Note: the PDK is modified. The flow below ran on ASAP7 with modified .lib files, in which the cells' delays, pin capacitances and power were randomly rescaled. The results are therefore not those of the original ASAP7. The other PDK files (.lef, .gds, wire RC) are unchanged.

$ cat src/rtl/constraint_pkg.sv
// constraint_pkg: shared types and constants for the constraint sampler slice
package constraint_pkg;

    typedef enum logic [1:0] {
        IDLE    = 2'd0,
        PROPOSE = 2'd1,
        HOLD    = 2'd2,
        FAIL    = 2'd3
    } state_t;

    localparam int LFSR_WIDTH = 29;

    // Taps of x^29 + x^27 + 1 for a right-shifting Galois LFSR
    localparam logic [LFSR_WIDTH-1:0] TAPMASK = 29'h1400_0000;

    localparam logic [LFSR_WIDTH-1:0] DEF_SEED = 29'h1ABC_DEF1;

endpackage

$ cat src/rtl/lfsr29_galois.sv
// lfsr29_galois: 29-bit right-shifting Galois LFSR that can never hold zero
module lfsr29_galois
    import constraint_pkg::*;
#(
    parameter logic [LFSR_WIDTH-1:0] SEED = DEF_SEED
) (
    input  logic                  clk,
    input  logic                  rst_n,
    input  logic                  load,
    input  logic [LFSR_WIDTH-1:0] load_val,
    input  logic                  adv,
    output logic [LFSR_WIDTH-1:0] q
);

    // Load wins over advance; a zero load is replaced by SEED so the register stays nonzero
    always_ff @(posedge clk or negedge rst_n) begin
        if (!rst_n)
            q <= SEED;
        else if (load)
            q <= (load_val == '0) ? SEED : load_val;
        else if (adv)
            q <= (q >> 1) ^ (q[0] ? TAPMASK : '0);
    end

endmodule

$ cat src/rtl/constraint_sampler.sv
// constraint_sampler: proposes LFSR candidates until the checker accepts or the try budget runs out
module constraint_sampler
    import constraint_pkg::*;
#(
    parameter int                    WIDTH     = 29,
    parameter int                    MAX_TRIES = 16,
    parameter logic [WIDTH-1:0]      SEED      = DEF_SEED
) (
    input  logic             clk,
    input  logic             rst_n,
    input  logic             start,
    input  logic             seed_load,
    input  logic [WIDTH-1:0] seed,
    output logic [WIDTH-1:0] cand,
    input  logic             cand_ok,
    output logic             sol_valid,
    input  logic             sol_ready,
    output logic [WIDTH-1:0] sol_data,
    output logic             busy,
    output logic             fail,
    output logic [15:0]      tries
);

    state_t state;
    logic   idle;
    logic   last;

    assign idle = (state == IDLE);
    assign last = (17'(tries) + 17'd1) == 17'(MAX_TRIES);

    lfsr29_galois #(.SEED(SEED)) u_lfsr (
        .clk      (clk),
        .rst_n    (rst_n),
        .load     (idle && seed_load),
        .load_val (seed),
        .adv      (state == PROPOSE),
        .q        (cand)
    );

    // Request FSM with try counter and captured solution
    always_ff @(posedge clk or negedge rst_n) begin
        if (!rst_n) begin
            state    <= IDLE;
            tries    <= '0;
            sol_data <= '0;
        end else begin
            case (state)
                IDLE: if (start) begin
                    state <= PROPOSE;
                    tries <= '0;
                end
                PROPOSE: begin
                    tries <= tries + 16'd1;
                    if (cand_ok) begin
                        sol_data <= cand;
                        state    <= HOLD;
                    end else if (last) begin
                        state <= FAIL;
                    end
                end
                HOLD: if (sol_ready) state <= IDLE;
                FAIL: state <= IDLE;
            endcase
        end
    end

    assign sol_valid = (state == HOLD);
    assign fail      = (state == FAIL);
    assign busy      = !idle;

endmodule

$ cat config.mk
export PLATFORM = asap7
export DESIGN_NAME = constraint_sampler
export DESIGN_NICKNAME = d
export VERILOG_FILES = /design/src/rtl/constraint_pkg.sv /design/src/rtl/lfsr29_galois.sv /design/src/rtl/constraint_sampler.sv
export SDC_FILE = /design/constraint.sdc
export NUM_CORES = 1
export LEC_CHECK = 0
export BUFFER_PORTS_ARGS = -buffer_cell BUFx2_ASAP7_75t_R
export CORE_MARGIN = 1.5
export CORE_UTILIZATION = 45
export CORNER = WC
export DETAILED_ROUTE_END_ITERATION = 8
export PLACE_DENSITY_LB_ADDON = 0.1
export SETUP_SLACK_MARGIN = 50.0
export SLEW_MARGIN = 20
export SYNTH_ARGS = -nofsm -noshare
export SYNTH_HDL_FRONTEND = slang
export SYNTH_SLANG_ARGS = --single-unit
export WC_NLDM_LIB_FILES = /design/modified/asap7sc7p5t_AO_RVT_SS_nldm_211120.lib /design/modified/asap7sc7p5t_INVBUF_RVT_SS_nldm_220122.lib /design/modified/asap7sc7p5t_OA_RVT_SS_nldm_211120.lib /design/modified/asap7sc7p5t_SIMPLE_RVT_SS_nldm_211120.lib /design/modified/asap7sc7p5t_SEQ_RVT_SS_nldm_220123.lib
$ cat constraint.sdc
# times in ps, capacitances in fF
create_clock -name clk -period 460 [get_ports clk]
set_clock_uncertainty 5 [all_clocks]
set_input_delay 46 -clock clk [delete_from_list [all_inputs] [get_ports clk]]
set_output_delay 46 -clock clk [all_outputs]
set_load 10 [all_outputs]
$ cat asap7_excerpts/config.mk
# Excerpt of asap7/config.mk
# A value set with ?= is a default, which the design's own settings replace.
export DONT_USE_CELLS          = *x1p*_ASAP7* *xp*_ASAP7*
export DONT_USE_CELLS          += SDF* ICG*
export PLACE_DENSITY ?= 0.60
export MIN_ROUTING_LAYER       ?= M2
export MIN_CLK_ROUTING_LAYER   ?= M4
export MAX_ROUTING_LAYER       ?= M7
$ cat asap7_excerpts/tech.lef
# Excerpt of asap7/lef/asap7_tech_1x_201209.lef
LAYER M1
  TYPE ROUTING ;
  DIRECTION VERTICAL ;
  PITCH 0.036 ;
  WIDTH 0.018 ;
END M1
LAYER M2
  TYPE ROUTING ;
  DIRECTION HORIZONTAL ;
  WIDTH 0.018 ;
  PITCH 0.045 0.036 ;
END M2
LAYER M3
  TYPE ROUTING ;
  DIRECTION VERTICAL ;
  PITCH 0.036 ;
  WIDTH 0.018 ;
END M3
LAYER M4
  TYPE ROUTING ;
  DIRECTION HORIZONTAL ;
  PITCH 0.048 ;
  WIDTH 0.024 ;
END M4
LAYER M5
  TYPE ROUTING ;
  DIRECTION VERTICAL ;
  PITCH 0.048 ;
  WIDTH 0.024 ;
END M5
LAYER M6
  TYPE ROUTING ;
  DIRECTION HORIZONTAL ;
  PITCH 0.064 ;
  WIDTH 0.032 ;
END M6
LAYER M7
  TYPE ROUTING ;
  DIRECTION VERTICAL ;
  PITCH 0.064 ;
  WIDTH 0.032 ;
  TYPE ROUTING ;
  DIRECTION VERTICAL ;
END M7
# Excerpt of asap7/lef/asap7sc7p5t_28_R_1x_220121a.lef
SITE asap7sc7p5t
  CLASS CORE ;
  SIZE 0.054 BY 0.270 ;
END asap7sc7p5t
$ cat asap7_excerpts/setRC.tcl
# Excerpt of asap7/setRC.tcl
# kohm/um and fF/um, for estimates until the routed wires are extracted.
set_layer_rc -layer M2 -resistance 4.62311E-02 -capacitance 1.84542E-01
set_layer_rc -layer M3 -resistance 3.63251E-02 -capacitance 1.53955E-01
set_layer_rc -layer M4 -resistance 2.03083E-02 -capacitance 1.89434E-01
set_layer_rc -layer M5 -resistance 1.93005E-02 -capacitance 1.71593E-01
set_layer_rc -layer M6 -resistance 1.18619E-02 -capacitance 1.76146E-01
set_layer_rc -layer M7 -resistance 1.25311E-02 -capacitance 1.47030E-01
set_wire_rc -signal -resistance 3.23151E-02 -capacitance 1.73323E-01
set_wire_rc -clock -resistance 5.13971E-02 -capacitance 1.44549E-01
$ cat asap7_excerpts/modified/cells.lib
/* Modified .lib (not the original ASAP7 values) */
/* Excerpt of the modified library that the flow read. Cells: for some kinds of gate, the type with
   the most total area after synthesis (run 1). Some cells of the worst setup path after layout (run
   1) are included. Delay tables are given for some arcs of that path, cut to the rows and columns
   near its slews and loads. Where several tables fit an arc's edges, the slowest sets its delay;
   tables that set no delay on this path are left out. Further tables are examples, with their first
   few index points only. Units and nominal conditions, the same in each file, are given once.
   Everything else is left out. */
/* /design/modified/asap7sc7p5t_AO_RVT_SS_nldm_211120.lib (modified) */
library (asap7sc7p5t_AO_RVT_SS_nldm_211120) {
  delay_model : table_lookup;
  capacitive_load_unit (1,ff);
  leakage_power_unit : "1pW";
  time_unit : "1ps";
  voltage_unit : "1V";
  nom_voltage : 0.63;
  lu_table_template (delay_template_7x7_x1) {
    variable_1 : input_net_transition;
    variable_2 : total_output_net_capacitance;
  }
  power_lut_template (power_template_7x7_x1) {
    variable_1 : input_transition_time;
    variable_2 : total_output_net_capacitance;
  }
  cell (AO21x1_ASAP7_75t_R) {
    area : 0.08748;
    leakage_power () {
      value : 2473.13;
    }
    pin (Y) {
      direction : output;
      function : "(A1 * A2) + (B)";
      internal_power () {
        related_pin : "B";
        when : "(!A1 * !A2)";
        rise_power (power_template_7x7_x1) {
          index_1 ("5, 10");
          index_2 ("0.72, 1.44, 2.88");
          values ( \
            "0.0792647, 0.081865, 0.0838522", \
            "0.0769687, 0.0796695, 0.0818445" \
          );
        }
      }
    }
    pin (A1) {
      direction : input;
      capacitance : 0.509361;
      rise_capacitance : 0.509361;
      fall_capacitance : 0.501989;
    }
    pin (A2) {
      direction : input;
      capacitance : 0.522969;
      rise_capacitance : 0.522734;
      fall_capacitance : 0.522969;
    }
    pin (B) {
      direction : input;
      capacitance : 0.52385;
      rise_capacitance : 0.520088;
      fall_capacitance : 0.52385;
    }
  }
  cell (AO31x2_ASAP7_75t_R) {
    area : 0.23328;
    pin (Y) {
      direction : output;
      function : "(A1 * A2 * A3) + (B)";
      timing () {
        related_pin : "A3";
        timing_sense : positive_unate;
        timing_type : combinational;
        cell_rise (delay_template_7x7_x1) {
          index_1 ("20, 40");
          index_2 ("1.44, 2.88, 5.76");
          values ( \
            "25.1525, 29.4186, 36.9014", \
            "27.8532, 32.1499, 39.6143" \
          );
        }
      }
    }
    pin (A1) {
      direction : input;
      capacitance : 1.0146;
      rise_capacitance : 1.00607;
      fall_capacitance : 1.0146;
    }
    pin (A2) {
      direction : input;
      capacitance : 0.942689;
      rise_capacitance : 0.942689;
      fall_capacitance : 0.940367;
    }
    pin (A3) {
      direction : input;
      capacitance : 0.933453;
      rise_capacitance : 0.933453;
      fall_capacitance : 0.928874;
    }
    pin (B) {
      direction : input;
      capacitance : 0.850628;
      rise_capacitance : 0.850628;
      fall_capacitance : 0.850212;
    }
  }
  cell (AOI221x1_ASAP7_75t_R) {
    area : 0.20412;
    pin (Y) {
      direction : output;
      function : "(!A1 * !B1 * !C) + (!A1 * !B2 * !C) + (!A2 * !B1 * !C) + (!A2 * !B2 * !C)";
      timing () {
        related_pin : "A2";
        timing_sense : negative_unate;
        timing_type : combinational;
        when : "(A1 * B1 * !B2 * !C)";
        cell_rise (delay_template_7x7_x1) {
          index_1 ("20, 40, 80");
          index_2 ("0.72, 1.44");
          values ( \
            "18.5095, 23.6064", \
            "21.3053, 26.5897", \
            "24.7887, 30.819" \
          );
        }
      }
    }
    pin (A1) {
      direction : input;
      capacitance : 0.812674;
      rise_capacitance : 0.800741;
      fall_capacitance : 0.812674;
    }
    pin (A2) {
      direction : input;
      capacitance : 0.767971;
      rise_capacitance : 0.764107;
      fall_capacitance : 0.767971;
    }
    pin (B1) {
      direction : input;
      capacitance : 0.813913;
      rise_capacitance : 0.805689;
      fall_capacitance : 0.813913;
    }
    pin (B2) {
      direction : input;
      capacitance : 0.774411;
      rise_capacitance : 0.771527;
      fall_capacitance : 0.774411;
    }
    pin (C) {
      direction : input;
      capacitance : 0.808455;
      rise_capacitance : 0.808455;
      fall_capacitance : 0.806778;
    }
  }
}
/* /design/modified/asap7sc7p5t_INVBUF_RVT_SS_nldm_220122.lib (modified) */
library (asap7sc7p5t_INVBUF_RVT_SS_nldm_211120) {
  lu_table_template (delay_template_7x7_x1) {
    variable_1 : input_net_transition;
    variable_2 : total_output_net_capacitance;
  }
  cell (BUFx2_ASAP7_75t_R) {
    area : 0.0729;
    leakage_power () {
      value : 3564.35;
    }
    pin (Y) {
      direction : output;
      function : "A";
      timing () {
        related_pin : "A";
        timing_sense : positive_unate;
        timing_type : combinational;
        cell_rise (delay_template_7x7_x1) {
          index_1 ("5, 10, 20");
          index_2 ("1.44, 2.88, 5.76");
          values ( \
            "21.7223, 26.4373, 35.0352", \
            "23.4107, 28.1468, 36.6563", \
            "26.6083, 31.3017, 39.9075" \
          );
        }
      }
    }
    pin (A) {
      direction : input;
      capacitance : 0.511565;
      rise_capacitance : 0.511565;
      fall_capacitance : 0.511439;
    }
  }
  cell (INVx1_ASAP7_75t_R) {
    area : 0.04374;
    leakage_power () {
      value : 1039.52;
    }
    pin (Y) {
      direction : output;
      function : "!A";
      timing () {
        related_pin : "A";
        timing_sense : negative_unate;
        timing_type : combinational;
        cell_rise (delay_template_7x7_x1) {
          index_1 ("5, 10, 20");
          index_2 ("0.72, 1.44, 2.88");
          values ( \
            "6.7565, 9.94384, 16.2375", \
            "7.95974, 11.1691, 17.4699", \
            "10.3428, 13.6196, 19.9346" \
          );
        }
      }
    }
    pin (A) {
      direction : input;
      capacitance : 0.625067;
      rise_capacitance : 0.625067;
      fall_capacitance : 0.624361;
    }
  }
}
/* /design/modified/asap7sc7p5t_OA_RVT_SS_nldm_211120.lib (modified) */
library (asap7sc7p5t_OA_RVT_SS_nldm_211120) {
  lu_table_template (delay_template_7x7_x1) {
    variable_1 : input_net_transition;
    variable_2 : total_output_net_capacitance;
  }
  power_lut_template (power_template_7x7_x1) {
    variable_1 : input_transition_time;
    variable_2 : total_output_net_capacitance;
  }
  cell (OA21x2_ASAP7_75t_R) {
    area : 0.10206;
    leakage_power () {
      value : 3119.6;
    }
    pin (Y) {
      direction : output;
      function : "(A1 * B) + (A2 * B)";
      timing () {
        related_pin : "A1";
        timing_sense : positive_unate;
        timing_type : combinational;
        cell_rise (delay_template_7x7_x1) {
          index_1 ("5, 10");
          index_2 ("1.44, 2.88, 5.76");
          values ( \
            "19.0243, 22.6797, 29.0598", \
            "19.9889, 23.6493, 30.0315" \
          );
        }
      }
      internal_power () {
        related_pin : "B";
        when : "(!A1 * A2)";
        rise_power (power_template_7x7_x1) {
          index_1 ("5, 10, 20");
          index_2 ("1.44, 2.88");
          values ( \
            "0.0798393, 0.0833466", \
            "0.0787222, 0.082106", \
            "0.0768355, 0.0798996" \
          );
        }
      }
    }
    pin (A1) {
      direction : input;
      capacitance : 0.548915;
      rise_capacitance : 0.543914;
      fall_capacitance : 0.548915;
    }
    pin (A2) {
      direction : input;
      capacitance : 0.580929;
      rise_capacitance : 0.580929;
      fall_capacitance : 0.580095;
    }
    pin (B) {
      direction : input;
      capacitance : 0.568821;
      rise_capacitance : 0.568821;
      fall_capacitance : 0.562335;
    }
  }
}
/* /design/modified/asap7sc7p5t_SIMPLE_RVT_SS_nldm_211120.lib (modified) */
library (asap7sc7p5t_SIMPLE_RVT_SS_nldm_211120) {
  lu_table_template (delay_template_7x7_x1) {
    variable_1 : input_net_transition;
    variable_2 : total_output_net_capacitance;
  }
  cell (AND3x1_ASAP7_75t_R) {
    area : 0.08748;
    leakage_power () {
      value : 2201.39;
    }
    pin (Y) {
      direction : output;
      function : "(A * B * C)";
      timing () {
        related_pin : "A";
        timing_sense : positive_unate;
        timing_type : combinational;
        cell_rise (delay_template_7x7_x1) {
          index_1 ("5, 10, 20");
          index_2 ("0.72, 1.44, 2.88");
          values ( \
            "22.3305, 26.3927, 33.4401", \
            "23.1734, 27.2117, 34.2792", \
            "25.1055, 29.1557, 36.2182" \
          );
        }
      }
    }
    pin (A) {
      direction : input;
      capacitance : 0.543181;
      rise_capacitance : 0.541576;
      fall_capacitance : 0.543181;
    }
    pin (B) {
      direction : input;
      capacitance : 0.506022;
      rise_capacitance : 0.506022;
      fall_capacitance : 0.496964;
    }
    pin (C) {
      direction : input;
      capacitance : 0.50524;
      rise_capacitance : 0.50524;
      fall_capacitance : 0.494432;
    }
  }
  cell (NAND2x1_ASAP7_75t_R) {
    area : 0.08748;
    leakage_power () {
      value : 1529.85;
    }
    pin (Y) {
      direction : output;
      function : "(!A) + (!B)";
      timing () {
        related_pin : "A";
        timing_sense : negative_unate;
        timing_type : combinational;
        cell_rise (delay_template_7x7_x1) {
          index_1 ("5, 10, 20");
          index_2 ("0.72, 1.44, 2.88");
          values ( \
            "18.7193, 24.6549, 36.2761", \
            "20.7755, 26.7621, 38.4314", \
            "25.1995, 31.1498, 42.8196" \
          );
        }
      }
    }
    pin (A) {
      direction : input;
      capacitance : 0.924899;
      rise_capacitance : 0.924899;
      fall_capacitance : 0.89242;
    }
    pin (B) {
      direction : input;
      capacitance : 0.924444;
      rise_capacitance : 0.924352;
      fall_capacitance : 0.924444;
    }
  }
  cell (NOR2x1_ASAP7_75t_R) {
    area : 0.08748;
    leakage_power () {
      value : 1677.14;
    }
    pin (Y) {
      direction : output;
      function : "(!A * !B)";
      timing () {
        related_pin : "A";
        timing_sense : negative_unate;
        timing_type : combinational;
        cell_rise (delay_template_7x7_x1) {
          index_1 ("5, 10, 20");
          index_2 ("0.72, 1.44");
          values ( \
            "10.7374, 14.318", \
            "11.9941, 15.6013", \
            "14.1697, 17.8038" \
          );
        }
      }
    }
    pin (A) {
      direction : input;
      capacitance : 0.723958;
      rise_capacitance : 0.703081;
      fall_capacitance : 0.723958;
    }
    pin (B) {
      direction : input;
      capacitance : 0.735854;
      rise_capacitance : 0.735854;
      fall_capacitance : 0.734527;
    }
  }
  cell (OR4x1_ASAP7_75t_R) {
    area : 0.10206;
    leakage_power () {
      value : 1074.27;
    }
    pin (Y) {
      direction : output;
      function : "(A) + (B) + (C) + (D)";
      timing () {
        related_pin : "D";
        timing_sense : positive_unate;
        timing_type : combinational;
        cell_fall (delay_template_7x7_x1) {
          index_1 ("40, 80, 160");
          index_2 ("0.72, 1.44, 2.88, 5.76");
          values ( \
            "60.3761, 66.4484, 76.1321, 92.1828", \
            "65.6389, 71.7886, 81.5076, 97.6512", \
            "72.2147, 78.6762, 88.83, 105.467" \
          );
        }
      }
    }
    pin (A) {
      direction : input;
      capacitance : 0.609387;
      rise_capacitance : 0.609387;
      fall_capacitance : 0.606287;
    }
    pin (B) {
      direction : input;
      capacitance : 0.560868;
      rise_capacitance : 0.553829;
      fall_capacitance : 0.560868;
    }
    pin (C) {
      direction : input;
      capacitance : 0.556438;
      rise_capacitance : 0.547742;
      fall_capacitance : 0.556438;
    }
    pin (D) {
      direction : input;
      capacitance : 0.577441;
      rise_capacitance : 0.56682;
      fall_capacitance : 0.577441;
    }
  }
  cell (TIEHIx1_ASAP7_75t_R) {
    area : 0.04374;
    leakage_power () {
      value : 1.59121;
    }
    pin (H) {
      direction : output;
      function : "1";
    }
  }
  cell (XNOR2x2_ASAP7_75t_R) {
    area : 0.16038;
    leakage_power () {
      value : 5346.33;
    }
    pin (Y) {
      direction : output;
      function : "(A * B) + (!A * !B)";
      timing () {
        related_pin : "A";
        timing_sense : positive_unate;
        timing_type : combinational;
        when : "B";
        cell_rise (delay_template_7x7_x1) {
          index_1 ("5, 10");
          index_2 ("1.44, 2.88, 5.76");
          values ( \
            "26.103, 30.9203, 39.2438", \
            "27.1863, 32.0053, 40.3296" \
          );
        }
      }
    }
    pin (A) {
      direction : input;
      capacitance : 0.929257;
      rise_capacitance : 0.928418;
      fall_capacitance : 0.929257;
    }
    pin (B) {
      direction : input;
      capacitance : 0.884555;
      rise_capacitance : 0.884555;
      fall_capacitance : 0.796857;
    }
  }
}
/* /design/modified/asap7sc7p5t_SEQ_RVT_SS_nldm_220123.lib (modified) */
library (asap7sc7p5t_SEQ_RVT_SS_nldm_220123) {
  lu_table_template (delay_template_7x7) {
    variable_1 : input_net_transition;
    variable_2 : total_output_net_capacitance;
  }
  power_lut_template (passive_power_template_7x1) {
    variable_1 : input_transition_time;
  }
  cell (DFFASRHQNx1_ASAP7_75t_R) {
    area : 0.37908;
    leakage_power () {
      value : 4324.74;
    }
    pin (QN) {
      direction : output;
      function : "IQN";
      timing () {
        related_pin : "CLK";
        timing_sense : non_unate;
        timing_type : rising_edge;
        cell_fall (delay_template_7x7) {
          index_1 ("20, 40");
          index_2 ("0.72, 1.44");
          values ( \
            "90.173, 99.9912", \
            "97.4235, 107.241" \
          );
        }
      }
    }
    pin (CLK) {
      direction : input;
      capacitance : 0.355865;
      rise_capacitance : 0.355865;
      fall_capacitance : 0.355385;
      internal_power () {
        when : "(!D * !RESETN * !SETN * !QN)";
        rise_power (passive_power_template_7x1) {
          index_1 ("5, 10, 20");
          values ( \
            "0.225004, 0.223338, 0.220698" \
          );
        }
      }
    }
    pin (D) {
      direction : input;
      capacitance : 0.432805;
      rise_capacitance : 0.432805;
      fall_capacitance : 0.427788;
    }
    pin (RESETN) {
      direction : input;
      capacitance : 0.5773;
      rise_capacitance : 0.5773;
      fall_capacitance : 0.574874;
    }
    pin (SETN) {
      direction : input;
      capacitance : 0.841656;
      rise_capacitance : 0.841656;
      fall_capacitance : 0.841238;
    }
    ff (IQN,IQNN) {
      clear : "!SETN";
      clocked_on : "CLK";
      next_state : "!D";
      preset : "!RESETN";
    }
  }
}
Results with the modified .lib:
The excerpt's cells in the synthesized netlist (run 1)
Instances and area: DFFASRHQNx1 (count 76, total area 28.810 um^2); OA21x2 (count 54, total area 5.511 um^2); AO21x1 (count 57, total area 4.986 um^2); INVx1 (count 80, total area 3.499 um^2); BUFx2 (count 26, total area 1.895 um^2); OR4x1 (count 8, total area 0.816 um^2); AND3x1 (count 6, total area 0.525 um^2); XNOR2x2 (count 3, total area 0.481 um^2); NAND2x1 (count 5, total area 0.437 um^2); NOR2x1 (count 5, total area 0.437 um^2); AO31x2 (count 1, total area 0.233 um^2); AOI221x1 (count 1, total area 0.204 um^2); TIEHIx1 (count 1, total area 0.044 um^2); other types (17) (count 66, total area 8.209 um^2); all cells (count 389, total area 56.089 um^2).

Slew, load and delay along the final worst setup path (run 1)
With extracted wires. A load is pins plus wire; the timer also models wire resistance, so a delay can differ from the table's value at that load.

Kind: register -> register. Clock arrival at the launching flip-flop: 77.6 ps.

Arcs: DFFASRHQNx1 (arc CLK -> QN, edge in and out rise -> fall, input wire delay 0.0 ps, input transition 26.5 ps, output load 1.27 fF, arc delay 100.1 ps, arrival at the output 177.7 ps); OR4x1 (arc D -> Y, edge in and out fall -> fall, input wire delay 0.1 ps, input transition 44.2 ps, output load 2.76 fF, arc delay 75.7 ps, arrival at the output 253.4 ps); OR4x2 (arc D -> Y, edge in and out fall -> fall, input wire delay 0.4 ps, input transition 42.4 ps, output load 3.24 fF, arc delay 82.2 ps, arrival at the output 336.0 ps); OR3x1 (arc B -> Y, edge in and out fall -> fall, input wire delay 0.2 ps, input transition 37.0 ps, output load 2.95 fF, arc delay 61.5 ps, arrival at the output 397.7 ps); AOI221x1 (arc A2 -> Y, edge in and out fall -> rise, input wire delay 0.3 ps, input transition 40.7 ps, output load 1.02 fF, arc delay 23.5 ps, arrival at the output 421.6 ps); AO31x2 (arc A3 -> Y, edge in and out rise -> rise, input wire delay 0.1 ps, input transition 28.2 ps, output load 0.52 fF, arc delay 23.5 ps, arrival at the output 445.2 ps).

Data arrival time: 445.2 ps. Required time: 503.1 ps. Setup slack: 57.9 ps.

Results with the modified .lib:
==> flow_summary.json, run 1 <==
{
  "clock_path_buffers": 2,
  "dieHeight_um": 14.16,
  "setup_viol": 0,
  "synth-seq-cells": 76,
  "maxSlewHeadroom": 0.3999,
  "worstPathArrival_ps": 445,
  "avgSynthCellArea_um2": 0.1442,
  "area_delta_synth_final_pct": 28.62,
  "grt_pass1_wl_um": 2133,
  "ant_nets": 0,
  "drtIter0Drc": 128,
  "critPathMaxStageDelay_ps": 100,
  "pin_count": 112,
  "dr.pass1.iters": 4,
  "synthSimpleGateAreaFrac": 0.07902,
  "synth_top_area_cell": "DFFASRHQNx1",
  "drc": 0,
  "status": "finished, final reports clean",
  "ys_dominant_reg_cell": "DFFASRHQNx1",
  "h-tree-depth": 3,
  "core_um2": 120.1,
  "post-route-min-period_ps": 402.1,
  "gr-usage-all-layers": 0.08355,
  "nNetsFinal": 635,
  "synth_xor_area_frac": 0.01456,
  "clock-sinks": 76,
  "cap_violations": 0,
  "cp_num_cells": 5,
  "required_ps": 503,
  "num_rows": 40,
  "wl_um": 1387,
  "finalCritPeriodShare": 0.8742,
  "synthAdderAreaFrac": 0,
  "max_freq_ghz": 2.487,
  "drt-wirelength-per-cell_um": 2.025,
  "dieArea_um2": 200.6,
  "numCtsBuffers": 9,
  "synth_compound_gate_area_share": 0.2932,
  "drive_gt1_frac": 0.3868,
  "stdcell_count": 685,
  "grt_max_degree": 48,
  "root_buffer": "BUFx4",
  "crit_family": "simple AND/OR/NAND/NOR gates",
  "insertion_delay_ps": 78,
  "synth_area_leaders": "DFFASRHQNx1, OA21x2, AO21x1",
  "grt-ovfl-total": 0,
  "p_leak_uw": 0.9802,
  "gp_congestion": 0.5676,
  "setup_tns_ps": 0,
  "worst-path-buf-inv": 0,
  "start_kind": "flop",
  "clk_pin_slew_ps": 27,
  "cp_slowest_cell": "DFFASRHQNx1",
  "diodes": 0,
  "vias": 4630,
  "initial_utilization": 0.4669,
  "end_kind": "flop",
  "crit_path_cell_trace": "OR4x1 > OR4x2 > OR3x1 > AOI221x1 > AO31x2",
  "fp.dieW_um": 14.16,
  "async_reset_ff_frac": 1.000,
  "fillers": 696,
  "io_buffers": 111,
  "cts_tree": "done",
  "hold_path.class": "in2async",
  "ir_drop_v": 0.007909,
  "synth_area_um2": 56.09,
  "ys_types": 30,
  "synth_top_cell_area_share": 0.5136,
  "dp_cells": 647,
  "dp_hpwl_um": 1032,
  "rsz0062_at_grt": "false",
  "seq_area_frac_synth": 0.5136,
  "grt_pass1_vias": 4217,
  "hold_violations": 0,
  "finalMaxSlewViolations": 0,
  "synth_comb_area_leader": "compound AO/OA/AOI/OAI gates",
  "viasPerCell": 6.759,
  "p_per_area_nw_per_um2": 13150,
  "reg2reg_depth": 5,
  "crit_fanout": 4,
  "max_slew.worst_pin.slew_ps": 192.0,
  "crit_type": "reg2reg",
  "ys_warn_count": 1,
  "syn_inst": 389
}
registers in the layout, indices dropped and copies added (netlist names):
signal	count
sol_data	29
u_lfsr.q	29
tries	16
state	2
stage by stage:
step	power, uW	cell area (um2)	hold WS (ps)	setup slack, ps	utilization
after global routing	982.9	72.14	0.07077	50.83	0.6005
after detailed placement	887.7	69.24	74.12	42.73	0.5763
after floorplan	783.7	59.37	-3.985	10.27	-
after global placement	884.8	69.24	73.23	49.01	0.5763
after CTS	953.3	71.54	0.1524	51.21	0.5955
final	948.5	72.14	1.243	57.88	0.6005
final cells by class:
| type | instances | area [um2] | share of cell area |
|---|---|---|---|
| Clock buffer | 11 | 1.064 | 0.01475 |
| Clock inverter | 5 | 0.2187 | 0.003032 |
| Inverter | 80 | 3.499 | 0.04850 |
| Multi-Input combinational cell | 205 | 21.70 | 0.3007 |
| Sequential cell | 76 | 28.81 | 0.3994 |
| Tap cell | 80 | 2.333 | 0.03234 |
| Tie cell | 76 | 3.324 | 0.04608 |
| Timing Repair Buffer | 152 | 11.20 | 0.1552 |
worst paths after layout:
path / startpoint / end / slack [ps]
max: tries[4]$_DFFE_PN0P_ / state[1]$_DFFE_PN0P_ / 58
min: rst_n / tries[6]$_DFFE_PN0P_ / 1
max reg2reg: tries[4]$_DFFE_PN0P_ / state[1]$_DFFE_PN0P_ / 58
min reg2reg: u_lfsr.q[7]$_DFFE_PN1P_ / sol_data[7]$_DFFE_PN0P_ / 84
max in group asynchronous: rst_n / sol_data[10]$_DFFE_PN0P_ / 311
min in group clk: seed[23] / u_lfsr.q[23]$_DFFE_PN1P_ / 4
cell usage in the layout, fill, tap and decap left out:
cell type	count
AND2x2	5
AND3x1	6
AND5x1	2
AO21x1	57
AO221x1	19
AO22x1	2
AO31x2	1
AO32x1	14
AOI21x1	1
AOI221x1	1
BUFx2	150
BUFx3	3
BUFx4	9
BUFx6f	1
DFFASRHQNx1	76
INVx1	85
NAND2x1	5
NOR2x1	5
NOR3x1	2
OA21x2	54
OAI21x1	5
OAI22x1	1
OR2x2	2
OR2x4	1
OR3x1	4
OR4x1	8
OR4x2	4
OR5x1	1
TIEHIx1	76
XNOR2x1	1
XNOR2x2	3
XOR2x2	1
per-layer routing:
| metal | share of wire | vias to the layer above | wire length [um] | track usage |
|---|---|---|---|---|
| M2 | 0.34 | 2514 | 478 | 0.1769 |
| M4 | 0.11 | 89 | 157 | 0.02524 |
| M3 | 0.48 | 349 | 662 | 0.1693 |
| M7 | 0 | - | 0 | 0 |
| M5 | 0.064 | 0 | 89 | 0.03877 |
| M1 | - | 1678 | - | - |
| M6 | 0 | 0 | 0 | 0 |
worst reg2reg max path, delay by kind of cell, from the launching register on:
kind            cells  stage delay, ps
compound gates      2              47
simple gates        3             220
flops               1             100
synth_stat cells (2+ instances only):
| cell | count |
|---|---|
| OAI21x1 | 5 |
| DFFASRHQNx1 | 76 |
| OA21x2 | 54 |
| OR4x1 | 8 |
| AND5x1 | 2 |
| OR2x2 | 2 |
| AO221x1 | 19 |
| AND2x2 | 5 |
| BUFx2 | 26 |
| OR4x2 | 4 |
| AO21x1 | 57 |
| AO22x1 | 2 |
| OR3x1 | 4 |
| NOR3x1 | 2 |
| AND3x1 | 6 |
| AO32x1 | 14 |
| NAND2x1 | 5 |
| INVx1 | 80 |
| NOR2x1 | 5 |
| XNOR2x2 | 3 |
cell families (layout without fill, tap and decap cells):
family | Yosys count | in the layout
buf+inv | 107 | 248
other cells | 1 | 76
simple gates | 45 | 45
compound gates | 155 | 155
xor+xnor | 5 | 5
flops | 76 | 76
report_power, final:
part	total, uW	internal (uW)	switching (uW)
Clock	65.8	22.6	43.1
Sequential	279	258	20.3
Combinational	604	160	443
repair_timing:
item,4_1_cts,5_1_grt
pin swaps,1,1
setup buffers,1,1
gates resized for setup,0,1
setup endpoints to repair,2,3
hold buffers,13,7
endpoints found under the hold margin,38,7
Power figures use the tool's default switching activity.
==> run 2: changes to the inputs <==
--- a/config.mk
+++ b/config.mk
@@ -11,6 +11,7 @@
 export CORNER = WC
 export DETAILED_ROUTE_END_ITERATION = 8
 export PLACE_DENSITY_LB_ADDON = 0.1
+export RECOVER_POWER = 50
 export SETUP_SLACK_MARGIN = 50.0
 export SLEW_MARGIN = 20
 export SYNTH_ARGS = -nofsm -noshare
Results with the modified .lib:
==> run 2 against run 1 <==
Effect of this change: die area unchanged; power about the same; routed wire length about the same; final cell count is the same; largest power group unchanged; setup slack better by 0.064 ps; combinational power about the same; fmax is essentially flat.
==> flow_summary.json, run 2 (synthesis gave the netlist of run 1 again) <==
{
  "status": "finished, final reports clean",
  "hold_end": "u_lfsr.q[23]$_DFFE_PN1P_",
  "worst_r2r_endpoint": "state[1]$_DFFE_PN0P_",
  "reg2reg_depth": 5,
  "drc": 0,
  "layout_common_cells": "BUFx2, INVx1, DFFASRHQNx1, TIEHIx1, AO21x1",
  "initial_utilization": 0.4669,
  "area_delta_synth_final_pct": 28.59,
  "fp.dieW_um": 14.16,
  "dieHeight_um": 14.16,
  "crit_family": "simple AND/OR/NAND/NOR gates",
  "ant_nets": 0,
  "p_leak_uw": 0.9793,
  "wl_m4_um": 157,
  "start_kind": "flop",
  "cts_tree": "done",
  "finalCritPeriodShare": 0.8740,
  "worst_slack_ps": 57.94,
  "dr.pass1.iters": 4,
  "drt-wirelength-per-cell_um": 2.026,
  "cap_violations": 0,
  "crit_type": "reg2reg",
  "required_ps": 503,
  "rsz0062_at_grt": "false",
  "nNetsFinal": 635,
  "fillers": 694,
  "dp_hpwl_um": 1032,
  "crit_path_cell_trace": "OR4x1 > OR4x2 > OR3x1 > AOI221x1 > AO31x2",
  "num_rows": 40,
  "viasPerCell": 6.765,
  "grt_pass1_vias": 4217,
  "hold_depth": 3,
  "maxSlewHeadroom": 0.1320,
  "clk_pin_slew_ps": 27,
  "hold_violations": 0,
  "dieArea_um2": 200.6,
  "finalMaxSlewViolations": 0,
  "dp_slack_ps": 42.73,
  "post-route-min-period_ps": 402.1,
  "grt_max_degree": 48,
  "grt-ovfl-total": 0,
  "p_per_area_nw_per_um2": 13150,
  "vias": 4634,
  "gr-usage-all-layers": 0.08355,
  "max_slew.worst_pin.slew_ps": 277.8,
  "max_freq_ghz": 2.487,
  "diodes": 0,
  "final_common_cell": "BUFx2",
  "worstPathArrival_ps": 445,
  "core_um2": 120.1,
  "hp-start": "seed[23]",
  "gp_congestion": 0.5676,
  "crit_fanout": 4,
  "rrSetupSlack_ps": 58,
  "clock_path_buffers": 2,
  "reg.largest.list": "sol_data: 29 flops, u_lfsr.q: 29 flops, tries: 16 flops",
  "pin_count": 112,
  "route.m3.wl_um": 663,
  "root_buffer": "BUFx4",
  "clock-sinks": 76,
  "critPathMaxStageDelay_ps": 100,
  "h-tree-depth": 3,
  "drive_gt1_frac": 0.3868,
  "r2r-start": "tries[4]$_DFFE_PN0P_",
  "hold_path.class": "in2reg",
  "m2Wirelength_um": 478,
  "wl_um": 1388,
  "ir_drop_v": 0.007910,
  "numCtsBuffers": 9,
  "insertion_delay_ps": 78,
  "fin_util": 0.6004,
  "setup_tns_ps": 0,
  "worst-path-buf-inv": 0,
  "grt_pass1_wl_um": 2133,
  "drtIter0Drc": 128,
  "fin_hold_ws_ps": 4.092,
  "setup_viol": 0,
  "cp_slowest_cell": "DFFASRHQNx1",
  "end_kind": "flop",
  "io_buffers": 111
}
-- run 2: changes by cell type in the layout (fill, tap and decap cells not counted) --
cell / previous run / this run
BUFx3: 3 / 2
BUFx2: 150 / 151
-- run 2: worst reg2reg max path, stage delays in order, from the launching register on --
cell	delay, ps
DFFASRHQNx1	100
OR4x1	76
OR4x2	83
OR3x1	62
AOI221x1	24
AO31x2	24
-- run 2: final cells by class --
| cell class | instances | area [um2] | area share |
|---|---|---|---|
| Multi-Input combinational cell | 205 | 21.70 | 0.3008 |
| Tap cell | 80 | 2.333 | 0.03234 |
| Inverter | 80 | 3.499 | 0.04851 |
| Tie cell | 76 | 3.324 | 0.04609 |
| Clock inverter | 5 | 0.2187 | 0.003032 |
| Sequential cell | 76 | 28.81 | 0.3994 |
| Clock buffer | 11 | 1.064 | 0.01476 |
| Timing Repair Buffer | 152 | 11.18 | 0.1550 |
-- run 2: timing repair --
item                                    4_1_cts  5_1_grt
gates resized for setup                       0        1
setup buffers                                 1        1
hold buffers                                 13        7
hold endpoints to repair                     38        7
endpoints found under the setup margin        2        3
pin swaps                                     1        1
-- run 2: routing by layer --
| layer | vias to the layer above | part of all wire | GRT usage |
|---|---|---|---|
| M3 | 349 | 0.48 | 0.1693 |
| M4 | 91 | 0.11 | 0.02524 |
| M6 | 0 | 0 | 0 |
| M1 | 1678 | - | - |
| M5 | 0 | 0.064 | 0.03877 |
| M7 | - | 0 | 0 |
| M2 | 2516 | 0.34 | 0.1769 |
-- run 2: worst max-delay path by stage --
| stage | depth (start not counted) | slack, ps | start | to |
|---|---|---|---|---|
| after floorplan | 6 | 10 | tries[0]$_DFFE_PN0P_ | tries[15]$_DFFE_PN0P_ |
| after global placement | 5 | 49 | tries[3]$_DFFE_PN0P_ | state[1]$_DFFE_PN0P_ |
| after detailed placement | 5 | 43 | tries[3]$_DFFE_PN0P_ | state[1]$_DFFE_PN0P_ |
| after CTS | 5 | 51 | tries[7]$_DFFE_PN0P_ | state[1]$_DFFE_PN0P_ |
| after global routing | 5 | 51 | tries[6]$_DFFE_PN0P_ | state[1]$_DFFE_PN0P_ |
| final | 5 | 58 | tries[4]$_DFFE_PN0P_ | state[1]$_DFFE_PN0P_ |
-- run 2: where the power goes --
group / total, uW / leakage, uW / switching [uW] / internal [uW]
Combinational: 604 / 0.754 / 443 / 160
Sequential: 279 / 0.191 / 20.3 / 258
Clock: 65.8 / 0.0342 / 43.1 / 22.6
Total: 949 / 0.979 / 506 / 441
-- run 2: per-stage QoR --
step / power, uW / area, um2 / std cells
floorplan: 783.7 / 59.37 / 464
CTS: 953.3 / 71.54 / 677
global placement: 884.8 / 69.24 / 647
detailed placement: 887.7 / 69.24 / 647
global route: 983.0 / 72.13 / 685
finish: 948.6 / 72.13 / 685
